$ cat config.mk
export PLATFORM = asap7
export DESIGN_NAME = memory_port_arbiter
export DESIGN_NICKNAME = d
export VERILOG_FILES = /design/src/rtl/memory_port_arbiter.sv
export SDC_FILE = /design/constraint.sdc
export NUM_CORES = 1
export LEC_CHECK = 0
export BUFFER_PORTS_ARGS = -buffer_cell BUFx2_ASAP7_75t_R
export CAP_MARGIN = 20
export CORE_UTILIZATION = 52
export CORNER = TC
export CTS_BUF_LIST = BUFx8_ASAP7_75t_R
export DETAILED_ROUTE_END_ITERATION = 16
export PLACE_DENSITY = 0.83
export REMOVE_ABC_BUFFERS = 1
export SYNTH_ARGS = -nofsm -noshare
export SYNTH_HDL_FRONTEND = slang
export SYNTH_HIERARCHICAL = 1
export SYNTH_MINIMUM_KEEP_SIZE = 0
export SYNTH_SLANG_ARGS = --single-unit
$ cat constraint.sdc
# times in ps, capacitances in fF
create_clock -name clock -period 400 [get_ports clock]
set_clock_uncertainty 20 [all_clocks]
set_input_delay 20 -clock clock [delete_from_list [all_inputs] [get_ports clock]]
set_output_delay 20 -clock clock [all_outputs]
set_load 2 [all_outputs]
$ cat src/rtl/memory_port_arbiter.sv
// Two-requester arbiter for the shared memory/stack address-value port: round-robin or
// fixed-priority grant (MEM_ARB_FIXED_PRIORITY_EN), bus locking, fixed-latency read return.

module memory_port_arbiter_resp #(
    parameter int DATA_W = 16
) (
    input  logic              clock,
    input  logic              reset,
    input  logic              hit,
    input  logic [DATA_W-1:0] rd,
    output logic              rvalid,
    output logic [DATA_W-1:0] rdata
);
    logic [DATA_W-1:0] held;

    always_ff @(posedge clock) begin
        if (reset)    held <= '0;
        else if (hit) held <= rd;
    end

    assign rvalid = hit;
    assign rdata  = hit ? rd : held;
endmodule

module memory_port_arbiter #(
    parameter int ADDR_W   = 16,
    parameter int DATA_W   = 16,
    parameter int LOCK_MAX = 8
) (
    input  logic              clock,
    input  logic              reset,
    input  logic              r0_req,
    input  logic              r0_lock,
    input  logic              r0_we,
    input  logic              r0_stack,
    input  logic [ADDR_W-1:0] r0_addr,
    input  logic [DATA_W-1:0] r0_wdata,
    output logic              r0_gnt,
    output logic              r0_rvalid,
    output logic [DATA_W-1:0] r0_rdata,
    input  logic              r1_req,
    input  logic              r1_lock,
    input  logic              r1_we,
    input  logic              r1_stack,
    input  logic [ADDR_W-1:0] r1_addr,
    input  logic [DATA_W-1:0] r1_wdata,
    output logic              r1_gnt,
    output logic              r1_rvalid,
    output logic [DATA_W-1:0] r1_rdata,
    output logic [ADDR_W-1:0] address,
    output logic [DATA_W-1:0] value,
    output logic              memory_store_enable,
    output logic              stack_store_enable,
    input  logic [DATA_W-1:0] at_memory,
    input  logic [DATA_W-1:0] at_stack
);
    localparam int STAGES = 2;
    localparam logic [7:0] LOCK_LAST = 8'(LOCK_MAX - 1);

    typedef enum logic [1:0] {FREE, OWN0, OWN1} state_t;
    typedef struct packed {
        logic id;
        logic we;
        logic stack;
    } tag_t;

    logic [1:0]             req, lock, we, stk, gnt, hit, rvalid;
    logic [1:0][ADDR_W-1:0] addr;
    logic [1:0][DATA_W-1:0] wdata, rdata;

    assign req   = {r1_req, r0_req};
    assign lock  = {r1_lock, r0_lock};
    assign we    = {r1_we, r0_we};
    assign stk   = {r1_stack, r0_stack};
    assign addr  = {r1_addr, r0_addr};
    assign wdata = {r1_wdata, r0_wdata};

    state_t     state, state_nxt;
    logic [7:0] lock_cnt, lock_cnt_nxt;
    logic       acc, sel, own;
    tag_t       tag0;
    logic [STAGES:1] vld_pipe;
    tag_t            tag_pipe [STAGES:1];

`ifndef MEM_ARB_FIXED_PRIORITY_EN
    logic rr_ptr, rr_nxt;
`endif

    assign own = (state == OWN1);

    always_comb begin
        gnt = '0;
        if (!reset) begin
            case (state)
                FREE: begin
                    if (&req) begin
`ifdef MEM_ARB_FIXED_PRIORITY_EN
                        gnt[0] = 1'b1;
`else
                        gnt[rr_ptr] = 1'b1;
`endif
                    end else begin
                        gnt = req;
                    end
                end
                OWN0:    gnt[0] = req[0];
                OWN1:    gnt[1] = req[1];
                default: gnt = '0;
            endcase
        end
    end

    assign acc  = |gnt;
    assign sel  = gnt[1];
    assign tag0 = '{id: sel, we: we[sel], stack: stk[sel]};

    always_comb begin
        state_nxt    = state;
        lock_cnt_nxt = lock_cnt;
`ifndef MEM_ARB_FIXED_PRIORITY_EN
        rr_nxt = rr_ptr;
        if (acc) rr_nxt = ~sel;
`endif
        case (state)
            FREE: begin
                // With LOCK_MAX=1 the first locked grant already exhausts the budget.
                if (acc && lock[sel] && LOCK_LAST != 8'd0) begin
                    state_nxt    = sel ? OWN1 : OWN0;
                    lock_cnt_nxt = 8'd1;
                end
            end
            OWN0, OWN1: begin
                if (gnt[own]) begin
                    if (!lock[own] || lock_cnt >= LOCK_LAST) begin
                        state_nxt    = FREE;
                        lock_cnt_nxt = 8'd0;
                    end else begin
                        lock_cnt_nxt = lock_cnt + 8'd1;
                    end
                end else if (!req[own] && !lock[own]) begin
                    state_nxt    = FREE;
                    lock_cnt_nxt = 8'd0;
                end
            end
            default: begin
                state_nxt    = FREE;
                lock_cnt_nxt = 8'd0;
            end
        endcase
    end

    always_ff @(posedge clock) begin
        if (reset) begin
            state               <= FREE;
            lock_cnt            <= 8'd0;
            vld_pipe            <= '0;
            address             <= '0;
            value               <= '0;
            memory_store_enable <= 1'b0;
            stack_store_enable  <= 1'b0;
`ifndef MEM_ARB_FIXED_PRIORITY_EN
            rr_ptr              <= 1'b0;
`endif
        end else begin
            state               <= state_nxt;
            lock_cnt            <= lock_cnt_nxt;
            vld_pipe            <= {vld_pipe[STAGES-1:1], acc};
            memory_store_enable <= acc & tag0.we & ~tag0.stack;
            stack_store_enable  <= acc & tag0.we & tag0.stack;
            if (acc) begin
                address <= addr[sel];
                value   <= wdata[sel];
            end
`ifndef MEM_ARB_FIXED_PRIORITY_EN
            rr_ptr <= rr_nxt;
`endif
        end
    end

    // Tags travel alongside vld_pipe so each response returns to its own issuer.
    always_ff @(posedge clock) begin
        tag_pipe[1] <= tag0;
        for (int s = 2; s <= STAGES; s++) tag_pipe[s] <= tag_pipe[s-1];
    end

    logic [DATA_W-1:0] rd_mux;
    assign rd_mux = tag_pipe[STAGES].stack ? at_stack : at_memory;

    for (genvar n = 0; n < 2; n++) begin : g_hit
        assign hit[n] = vld_pipe[STAGES] & ~tag_pipe[STAGES].we & (tag_pipe[STAGES].id == 1'(n));
    end

    memory_port_arbiter_resp #(.DATA_W(DATA_W)) u_resp [1:0] (
        .clock  (clock),
        .reset  (reset),
        .hit    (hit),
        .rd     (rd_mux),
        .rvalid (rvalid),
        .rdata  (rdata)
    );

    assign r0_gnt    = gnt[0];
    assign r1_gnt    = gnt[1];
    assign r0_rvalid = rvalid[0];
    assign r1_rvalid = rvalid[1];
    assign r0_rdata  = rdata[0];
    assign r1_rdata  = rdata[1];
endmodule

After elaboration in Yosys (flattened, before gate mapping)
Memory sizes are Yosys's and may differ from the RTL's.
Cells that the tools add are included.
Widths: inputs -> output; s select.
- register bits after elaboration: 79
- RAM bits: 6
- input bits: 106
- output and inout port bits: 70
- logic and storage cells: 80
- memories: 1
- add/subtract/negate cells: 1
- $lt $le $gt $ge: 5
- eq/ne operators: 5
- mux-type cells: 36
- bitwise operators: 10
- reductions and logical operators: 12
- memory list (name ; depth ; bits a word ; rd ports ; clocked after Yosys merged registers in ; wr ports ; line ; text):
    tag_pipe ; 2 ; 3 ; 2 ; 0 ; 2 ; 83 ; tag_t tag_pipe [STAGES:1];
- operator list (kind ; number):
    $mux 16 ; 7
    $mux 8 ; 4
    $pmux 8 s2 ; 1
    $mux 2 ; 7
    $mux 1 ; 13
    $add 8x1->8 const B ; 1
    $ge 8x3->1 const B ; 1
    $and 1x1->1 ; 6
    $lt 1x2->1 const B ; 3
    $ne 3x3->1 const B ; 2
    $not 1->1 ; 4
    $pmux 1 s2 ; 2
    $pmux 2 s2 ; 1
    $reduce_and 2->1 ; 2
    $reduce_or 2->1 ; 2
    $logic_and 1x1->1 ; 3
    $reduce_and 3->1 ; 1
    $eq 2x1->1 const B ; 1
    $eq 2x2->1 const B ; 1
    $logic_not 1->1 ; 2
    $logic_not 2->1 ; 1
    $ne 2x2->1 const B ; 1
    $demux 1 s1 ; 1
    $ge 1x1->1 const B ; 1
    $logic_or 1x1->1 ; 1

Longest topological paths before layout
Gate-level depths: netlist (run 1).
- depth after elaboration: 12
- mapped depth: 8
- mapped depth without buffers: 6

Hierarchy
Netlist (run 1), hierarchy kept.
- modules (own cells, without submodules) (module ; times used ; cells each ; area each (um2) ; seq. area each (um2)):
    memory_port_arbiter ; 1 ; 331 ; 38.564 ; 13.997
    memory_port_arbiter_resp ; 2 ; 86 ; 11.372 ; 4.666

Worst setup path before layout (run 1)
OpenSTA, ideal clock, no wires.
- path type: register to register
- start: reg state[1]
- end: reg lock_cnt[0]
- setup time: 20.1 ps
- arrival: 251.8 ps
- data required time: 359.9 ps
- path slack: 108.0 ps
- cell stages (with the launch flop): 7
- clock period less this slack: 292.0 ps
- cell sequence: DFFHQNx1 -> AND2x2 -> OA211x2 -> BUFx6f -> AOI211x1 -> AO221x1 -> AND3x2
- elaborated cells between the ends (all ways): 27
- RTL lines (element ; line ; text):
    start, declared ; 78 ; state_t state, state_nxt;
    start signal, assigned ; 165 ; state <= state_nxt;
    $eq 2x1->1 / $logic_not 2->1 (equally long branches) ; 94 ; case (state)
    $pmux 1 s2 * ; 94 ;
    $mux 2 * ; 93 ; if (!reset) begin
    named net r0_gnt ; 38 ; output logic r0_gnt,
    $mux 1 (not written as such) / $reduce_or 2->1 (equally long branches) ; 133, 113 ;
    $mux 1 (not written as such) / $logic_and 1x1->1 (equally long branches) ; 133, 127 ;
    $mux 8, or another cell as far along ; 133 ; if (gnt[own]) begin
    $pmux 8 s2 / $reduce_and 2->1 (equally long branches) ; n/a ;
    end signal, assigned ; 166 ; lock_cnt <= lock_cnt_nxt;
    end, declared ; 79 ; logic [7:0] lock_cnt, lock_cnt_nxt;
The timed path passes the listed nets; every way through them passes the cells marked *. The select of a mux whose other input is x is not followed.
A chain may end at the register's enable or synchronous reset.

==> reports/qor.yml, run 1 <==
timing:
  slew_headroom_pct: 62.94
  rsz0062_at_grt: "no"
  finalHoldViolCount: 0
  period_share_pct: 87.50
  worst_slew_pin_slew_ps: 118.6
  fin_crit_ps: 350.0
  finalSetupTns_ps: 0
  worst_slack_ps: 50.01
  setup_viol: 0
  maxSlewViolCount: 0
  maxClockFrequency_mhz: 2857
job:
  maxCapViolations: 0
global_route:
  grt_pass1_wl_mm: 2.217
  grt_pass1_vias: 4986
  grt_max_degree: 39
  grt_usage_pct: 10.22
  grt-ovfl-total: 0
logic_synthesis:
  yosys.area.top_type_share_pct: 38.05
  netlist_instances: 503
  synth.largest_area_cell: "DFFHQNx1"
  synthTopCellsByArea: "DFFHQNx1, AND2x2, AO21x1"
  ys_warn_count: 34
  ys_ff_latch: 80
  syn-mean-instance-area_um2: 0.1219
  syn-cell-area_um2: 61.31
  synthDistinctLibCells: 29
  seq_area_frac_synth_pct: 38.05
detailed_routing:
  wl_m2_um: 465
  via_count: 4888
  wl_m3_um: 637
  wl_per_cell_um: 1.741
  ant_nets: 0
  wl_m4_um: 203
  drt_iter0_drc: 138
  finalWirelength_mm: 1.370
  firstDrtPassIters: 3
  via_per_inst: 6.211
  drcViolationCount: 0
die:
  core-area_um2: 113.7
  dieHeight_um: 12.86
  pin_count: 176
  start_util_pct: 53.91
  die_area_um2: 165.3
  placementRows: 39
  die_w_um: 12.86
cts:
  cts.clk_slew.worst_paths_ps: 15
  ctsHoldBuffers: 41
  cts_tree: "done"
  insertion_delay_ps: 53
  cts.sinks: 80
  cts_buffer_depth: 2
  cts_root_buffer: "BUFx8"
  cts_resized: 0
  post-cts-setup-buffers: 0
  cts_buffers: 9
  htreeDepth: 3
cells_and_area:
  final_layout_size_suffix_gt1_share_pct: 61.64
  stdcell_area_um2: 79.10
  area_growth_pct: 29.01
  antenna_cells: 0
  fin_nets: 810
  fillers: 552
place:
  hpwl_mm: 1.004
  place_area_um2: 73.91
  place_ws_ps: 86.96
  place.gp.congestion: 0.5474
  io_buffers: 175
power:
  power_w: 0.0006582
  power.leakage_nw: 78.47
  ir_worst_vdd_mv: 4.247
  p_per_area_mw_per_mm2: 8322
critical_path:
  crit_type: "register to primary output"
  worstPathRequired_ps: 360
  worstSetupStartpointType: "register"
  cp_max_fo: 17
  crit_arrival_ps: 310
  cpPeakStageDelay_ps: 55
  slowest_stage: "INVx1"
  crit_path_end_kind: "primary output"
  crit_path_cell_trace: "BUFx3 -> INVx1 -> AO21x1 -> AND2x4 -> OR2x2 -> BUFx2"
outcome:
  status: "finished clean"
hold_path:
  hold_class: "input pin to register"
where the power goes:
group | internal [W] | switching (W) | leakage (nW) | total [W]
registers | 0.000271 | 0.0000168 | 17.9 | 0.000288
clock network | 0.0000961 | 0.0000793 | 2.86 | 0.000175
logic | 0.000103 | 0.0000925 | 57.7 | 0.000195
total | 0.000470 | 0.000189 | 78.5 | 0.000658
Yosys cell counts:
cell type and number:
DFFHQNx1 80, NOR3x1 1, OR2x2 33, NAND2x2 1, BUFx2 20, INVx2 3
OA211x2 37, OAI21x1 2, AND4x1 1, OA222x2 1, AO21x2 2, AO211x2 1
OR3x1 4, AO21x1 50, AND3x1 8, AND3x2 1, NOR2x1 36, AND2x2 77
AO221x1 1, OA21x2 33, INVx1 49, BUFx3 3, OR4x1 2, INVx5 1
OA31x2 1, NAND2x1 35, AND2x4 8, AOI211x1 2, BUFx6f 10
placed cells by master, fill, tap and decap left out, types with 2 or more instances in the layout:
| cell | netlist | final |
|---|---|---|
| INVx1 | 49 | 51 |
| BUFx2 | 20 | 216 |
| OR2x2 | 33 | 33 |
| AND2x2 | 77 | 77 |
| OAI21x1 | 2 | 2 |
| NAND2x1 | 35 | 35 |
| OA211x2 | 37 | 37 |
| INVx2 | 3 | 5 |
| OR4x1 | 2 | 2 |
| AOI211x1 | 2 | 2 |
| OR3x1 | 4 | 4 |
| AND2x4 | 8 | 8 |
| OA21x2 | 33 | 33 |
| BUFx3 | 3 | 5 |
| AO21x2 | 2 | 3 |
| BUFx6f | 10 | 2 |
| NOR2x1 | 36 | 36 |
| DFFHQNx1 | 80 | 80 |
| BUFx8 | 0 | 11 |
| AO21x1 | 50 | 49 |
| AND3x1 | 8 | 8 |
critical path, delay by kind of cell (launching register included):
kind | cells | cell delay (ps)
AO/OA/AOI/OAI | 1 | 47
buffers and inverters | 3 | 110
flip-flops | 1 | 50
AND/OR/NAND/NOR | 2 | 47
registers in the layout, summed over array words and instances (netlist names):
register             count
u_resp/held             32
rr_ptr                   1
tag_pipe                 6
vld_pipe                 2
state                    2
stack_store_enable       1
lock_cnt                 3
memory_store_enable      1
address                 16
value                   16
cell type report:
cell class | instances | area, µm² | area share [%]
clock buffer | 11 | 1.925 | 2.433
inverter | 53 | 2.420 | 3.060
tap | 78 | 2.274 | 2.876
multi-input combinational | 337 | 32.40 | 40.96
sequential | 80 | 23.33 | 29.49
clock inverter | 5 | 0.2770 | 0.3502
timing repair buffer | 223 | 16.48 | 20.83
through the flow:
| step | hold WS, ps | util [%] | cells |
|---|---|---|---|
| 6_report | 1.457 | 69.55 | 787 |
| 5_1_grt | 0.1317 | 69.55 | 787 |
| 4_1_cts | 0.3922 | 69.55 | 787 |
| 3_5_place_dp | 22.67 | 64.99 | 730 |
| 3_3_place_gp | 22.48 | 64.99 | 730 |
| 2_1_floorplan | -4.500 | - | 470 |
logic make-up (layout without fill, tap and decap cells):
family,Yosys count,after routing,synth area share [%]
and+or+nand+nor,207,207,30.61
DFF,80,80,38.05
buffers and inverters,86,292,9.132
AOI/OAI and AO/OA,130,130,22.21
routing by layer:
layer	track usage (%)	part of all wire, %
M7	0	0
M6	0	0
M4	6.090	15
M5	4.017	4.7
M2	19.90	34
M3	20.26	46
path summary, 6_finish.rpt:
| path | start | to | slack [ps] | cells after the start |
|---|---|---|---|---|
| worst max-delay path | tag_pipe[2][0] | r1_rdata[14] | 50 | 6 |
| worst min-delay path | r1_stack | stack_store_enable | 1 | 4 |
| worst max register to register | state[1] | value[2] | 87 | 5 |
| worst min register to register | tag_pipe[1][2] | tag_pipe[2][2] | 21 | 1 |
Note: power is estimated with default switching activity, not from simulation.
==> run 2: changes to the inputs <==
Settings changed: HOLD_SLACK_MARGIN set to 3.0.
Clock period 400 ps to 350 ps, I/O delays scaled along.
==> run 2 against run 1 <==
Combinational power rose by 13%. Die area did not move. Wire length fell by 5.1%. Non-clock buffer count rose by 1. First-iteration DRC count fell by 23%. Flip-flop and latch count did not move. Core utilization fell by 0.10 points. Sequential share of layout area barely moved. Power rose by 13%. Critical path depth did not move. Via count fell by 1.3%. Register-to-register slack got worse by 46 ps.
==> reports/qor.yml, run 2 (synthesis gave the netlist of run 1 again) <==
cts:
  htreeDepth: 3
  cts_buffer_depth: 2
  cts.sinks: 80
  cts_buffers: 9
  cts.clk_slew.worst_paths_ps: 18
  cts_tree: "done"
  cts_root_buffer: "BUFx8"
  insertion_delay_ps: 53
  post-cts-setup-buffers: 0
place:
  place.gp.congestion: 0.5462
  io_buffers: 175
  place_ws_ps: 35.91
  hpwl_um: 955.6
detailed_routing:
  firstDrtPassIters: 3
  via_per_inst: 6.121
  drt_iter0_drc: 106
  wl_per_cell_um: 1.650
  ant_nets: 0
  finalWirelength_mm: 1.300
  via_count: 4823
  drcViolationCount: 0
cells_and_area:
  area_growth_pct: 28.82
  top_register: "u_resp/held"
  fin_nets: 811
  largestRegisters: "u_resp/held x32, address x16, value x16"
  antenna_cells: 0
  fillers: 567
  largest_reg_flops: 32
  mostFrequentLayoutCells: "BUFx2, DFFHQNx1, AND2x2"
  multi_input_area_um2: 32.40
  final_layout_size_suffix_gt1_share_pct: 61.55
  fin_util_pct: 69.45
  layout_commonest_cell: "BUFx2"
  ff_latch_area_um2: 23.33
critical_path:
  crit_arrival_ps: 283
  crit_path_end_kind: "primary output"
  r2r-end: "lock_cnt[1]"
  worstSetupStartpointType: "register"
  worst-r2r-cell-count: 6
  r2r-start: "state[0]"
  crit_type: "register to primary output"
  worstPathRequired_ps: 313
  rrSetupSlack_ps: 42
  cp_max_fo: 33
timing:
  maxClockFrequency_mhz: 3124
  slew_headroom_pct: 55.15
  fin_crit_ps: 320.1
  setup_viol: 0
  rsz0062_at_grt: "no"
  finalHoldViolCount: 0
  period_share_pct: 91.45
  worst_slack_ps: 29.92
  worst_slew_pin_slew_ps: 143.5
  maxSlewViolCount: 0
die:
  dieHeight_um: 12.86
  start_util_pct: 53.91
  die_area_um2: 165.3
  placementRows: 39
  pin_count: 176
  die_w_um: 12.86
  core-area_um2: 113.7
hold_path:
  hold_class: "input pin to register"
  min_from: "at_stack[9]"
  whs_path_depth: 4
  hold_end: "u_resp[1]/held[9]"
global_route:
  grt_usage_pct: 9.660
  grt_max_degree: 66
  grt_pass1_wl_mm: 2.108
  grt-ovfl-total: 0
  grt_pass1_vias: 4851
power:
  ir_worst_vdd_mv: 4.591
  power.leakage_nw: 78.11
  power_w: 0.0007419
  p_per_area_mw_per_mm2: 9393
outcome:
  status: "finished clean"
job:
  maxCapViolations: 0
## run 2: cell count changes in the layout (fill, tap and decap cells not counted)
cell	change
INVx1	+1
BUFx2	+2
BUFx6f	-1
INVx2	-1
BUFx8	-1
INVx3	+1
## run 2: critical path, cell delays in order (launching register included)
cell and delay [ps]:
DFFHQNx1 55, INVx1 12, AND3x1 24, BUFx3 55, NOR2x1 28, OR2x2 28, BUFx2 21
## run 2: metrics by stage
step                setup TNS (ps)  instance area, µm²  hold slack (ps)  instances
floorplan                    -2759               58.13           -7.000        470
global placement                 0               73.76            22.92        729
detailed placement               0               73.76            22.77        729
CTS                              0               78.98            6.360        788
global route                     0               78.98            5.985        788
finish                           0               78.98            6.470        788
## run 2: report_power, final
group          total, W  switching (W)  internal, W
combinational  0.000221       0.000103     0.000117
sequential     0.000329      0.0000191     0.000309
clock          0.000192      0.0000911     0.000101
total          0.000742       0.000214     0.000528
## run 2: per-layer routing
| metal | part of all wire [%] | GRT usage [%] | vias to the layer above | wire [µm] |
|---|---|---|---|---|
| M1 | - | - | 2026 | - |
| M2 | 38 | 20.69 | 2400 | 488 |
| M7 | 0 | 0 | - | 0 |
| M5 | 4.8 | 3.867 | 0 | 62 |
| M6 | 0 | 0 | 0 | 0 |
| M3 | 43 | 17.29 | 312 | 557 |
| M4 | 15 | 6.066 | 85 | 191 |
## run 2: repair_timing
item / in CTS / in global routing
resized for setup: 0 / 0
hold buffers: 43 / 0
hold endpoints to repair: 40 / 0
## run 2: layout make-up
class | instances | area share, %
repair buffers | 224 | 20.86
clock inverters | 6 | 0.4246
inverters | 53 | 3.064
well taps | 78 | 2.880
flip-flops and latches | 80 | 29.54
clock buffers | 10 | 2.215
multi-input cells | 337 | 41.02
## run 2: worst max-delay path by stage
stage,start,to,cells after the start
floorplan,state[1],memory_store_enable,5
global placement,state[0],lock_cnt[1],6
detailed placement,state[0],lock_cnt[1],6
CTS,tag_pipe[2][2],r1_rdata[8],6
global route,tag_pipe[2][2],r1_rdata[8],6
finish,tag_pipe[2][2],r1_rdata[8],6
==> run 3: changes to the inputs <==
Settings changed: RECOVER_POWER set to 50.
==> run 3 against run 2 <==
Register-to-register slack got worse by 26 ps. Cell area decreased by 0.30%. Power grew 0.15%. Via count grew 0.39%. Wire length grew 0.23%. Clock-buffer cell count stayed put. Fmax down 4.2%.
==> reports/qor.yml, run 3 (synthesis gave the netlist of run 1 again) <==
timing:
  period_share_pct: 95.46
  whs_ps: 6.212
  slew_headroom_pct: 32.07
  finalHoldViolCount: 0
  finalSetupTns_ps: 0
  fin_crit_ps: 334.1
  maxClockFrequency_mhz: 2993
  rsz0062_at_grt: "no"
  maxSlewViolCount: 0
  setup_viol: 0
  worst_slew_pin_slew_ps: 217.4
critical_path:
  crit_type: "register to register"
  cpPeakStageDelay_ps: 75
  worst-r2r-cell-count: 4
  crit_path_end_kind: "register"
  crit_arrival_ps: 354
  worstPathRequired_ps: 369
  slowest_stage: "DFFHQNx1"
  r2r-end: "address[4]"
  cp_max_fo: 65
  r2r-start: "state[0]"
  worstSetupStartpointType: "register"
  rrSetupSlack_ps: 16
  crit_path_cell_trace: "NAND2x2 -> AO21x2 -> BUFx3 -> OA211x2"
place:
  place.gp.congestion: 0.5462
  io_buffers: 175
  hpwl_um: 955.6
  place_area_um2: 73.76
hold_path:
  whs_path_depth: 4
  hold_end: "u_resp[1]/held[9]"
  min_from: "at_stack[9]"
  hold_class: "input pin to register"
detailed_routing:
  firstDrtPassIters: 3
  via_per_inst: 6.145
  drt_iter0_drc: 97
  ant_nets: 0
  drcViolationCount: 0
  finalWirelength_mm: 1.303
  via_count: 4842
  wl_per_cell_um: 1.654
die:
  dieHeight_um: 12.86
  pin_count: 176
  start_util_pct: 53.91
  die_area_um2: 165.3
  die_w_um: 12.86
  placementRows: 39
  core-area_um2: 113.7
cts:
  insertion_delay_ps: 53
  cts_buffer_depth: 2
  cts_tree: "done"
  cts.sinks: 80
  cts_buffers: 9
  cts.clk_slew.worst_paths_ps: 18
  cts_resized: 0
  cts_root_buffer: "BUFx8"
  htreeDepth: 3
cells_and_area:
  antenna_cells: 0
  largest_reg_flops: 32
  largestRegisters: "u_resp/held x32, address x16, value x16"
  fin_nets: 811
  layout_commonest_cell: "BUFx2"
  final_layout_size_suffix_gt1_share_pct: 61.55
  ff_latch_area_um2: 23.33
  multi_input_area_um2: 32.22
  fillers: 571
  mostFrequentLayoutCells: "BUFx2, AND2x2, DFFHQNx1"
  area_growth_pct: 28.44
  stdcell_area_um2: 78.75
  top_register: "u_resp/held"
power:
  power_w: 0.0007430
  p_per_area_mw_per_mm2: 9435
  ir_worst_vdd_mv: 4.562
  power.leakage_nw: 77.59
global_route:
  grt_max_degree: 66
  grt_usage_pct: 9.660
  grt_pass1_vias: 4851
  grt_pass1_wl_mm: 2.108
  grt-ovfl-total: 0
outcome:
  status: "finished clean"
job:
  maxCapViolations: 0
## run 3: metrics by stage
| step | setup WS, ps | utilization [%] | cells |
|---|---|---|---|
| finish | 15.88 | 69.24 | 788 |
| global route | 7.527 | 69.24 | 788 |
| CTS | 30.47 | 69.45 | 788 |
| detailed placement | 35.91 | 64.86 | 729 |
| global placement | 42.05 | 64.86 | 729 |
| floorplan | -77.45 | - | 470 |
## run 3: final cells by class
cell class,count,share of cell area [%]
Multi-Input combinational cell,337,40.92
Sequential cell,80,29.62
Timing Repair Buffer,224,20.85
Inverter,53,3.074
Tap cell,78,2.888
Clock buffer,10,2.222
Clock inverter,6,0.4258
## run 3: how the worst max path moves through the flow
stage	start	to	slack (ps)	cells past startpoint
after CTS	tag_pipe[2][2]	r1_rdata[8]	30	6
after global placement	state[0]	lock_cnt[1]	42	6
after detailed placement	state[0]	lock_cnt[1]	36	6
after global routing	state[1]	memory_store_enable	8	6
after floorplan	state[1]	memory_store_enable	-77	5
final	state[0]	address[4]	16	4
## run 3: metal layers
metal	GRT usage [%]	wire length (µm)	part of all wire (%)
M7	0	0	0
M5	3.867	62	4.8
M2	20.69	480	37
M3	17.29	564	43
M4	6.066	196	15
M6	0	0	0
## run 3: worst max-delay path, delay by kind of cell (launching register included)
kind / cells / cell delay (ps)
AOI/OAI and AO/OA: 2 / 86
DFF: 1 / 75
buffers and inverters: 1 / 69
and+or+nand+nor: 1 / 31
## run 3: repair_timing
action	in CTS	in global routing
hold buffers	43	0
setup buffers	0	0
endpoints found under the hold margin	40	0
## run 3: report_power, final
group,internal (W),switching (W),total [W]
sequential,0.000309,0.0000190,0.000328
combinational,0.000118,0.000103,0.000221
clock,0.000101,0.0000923,0.000194
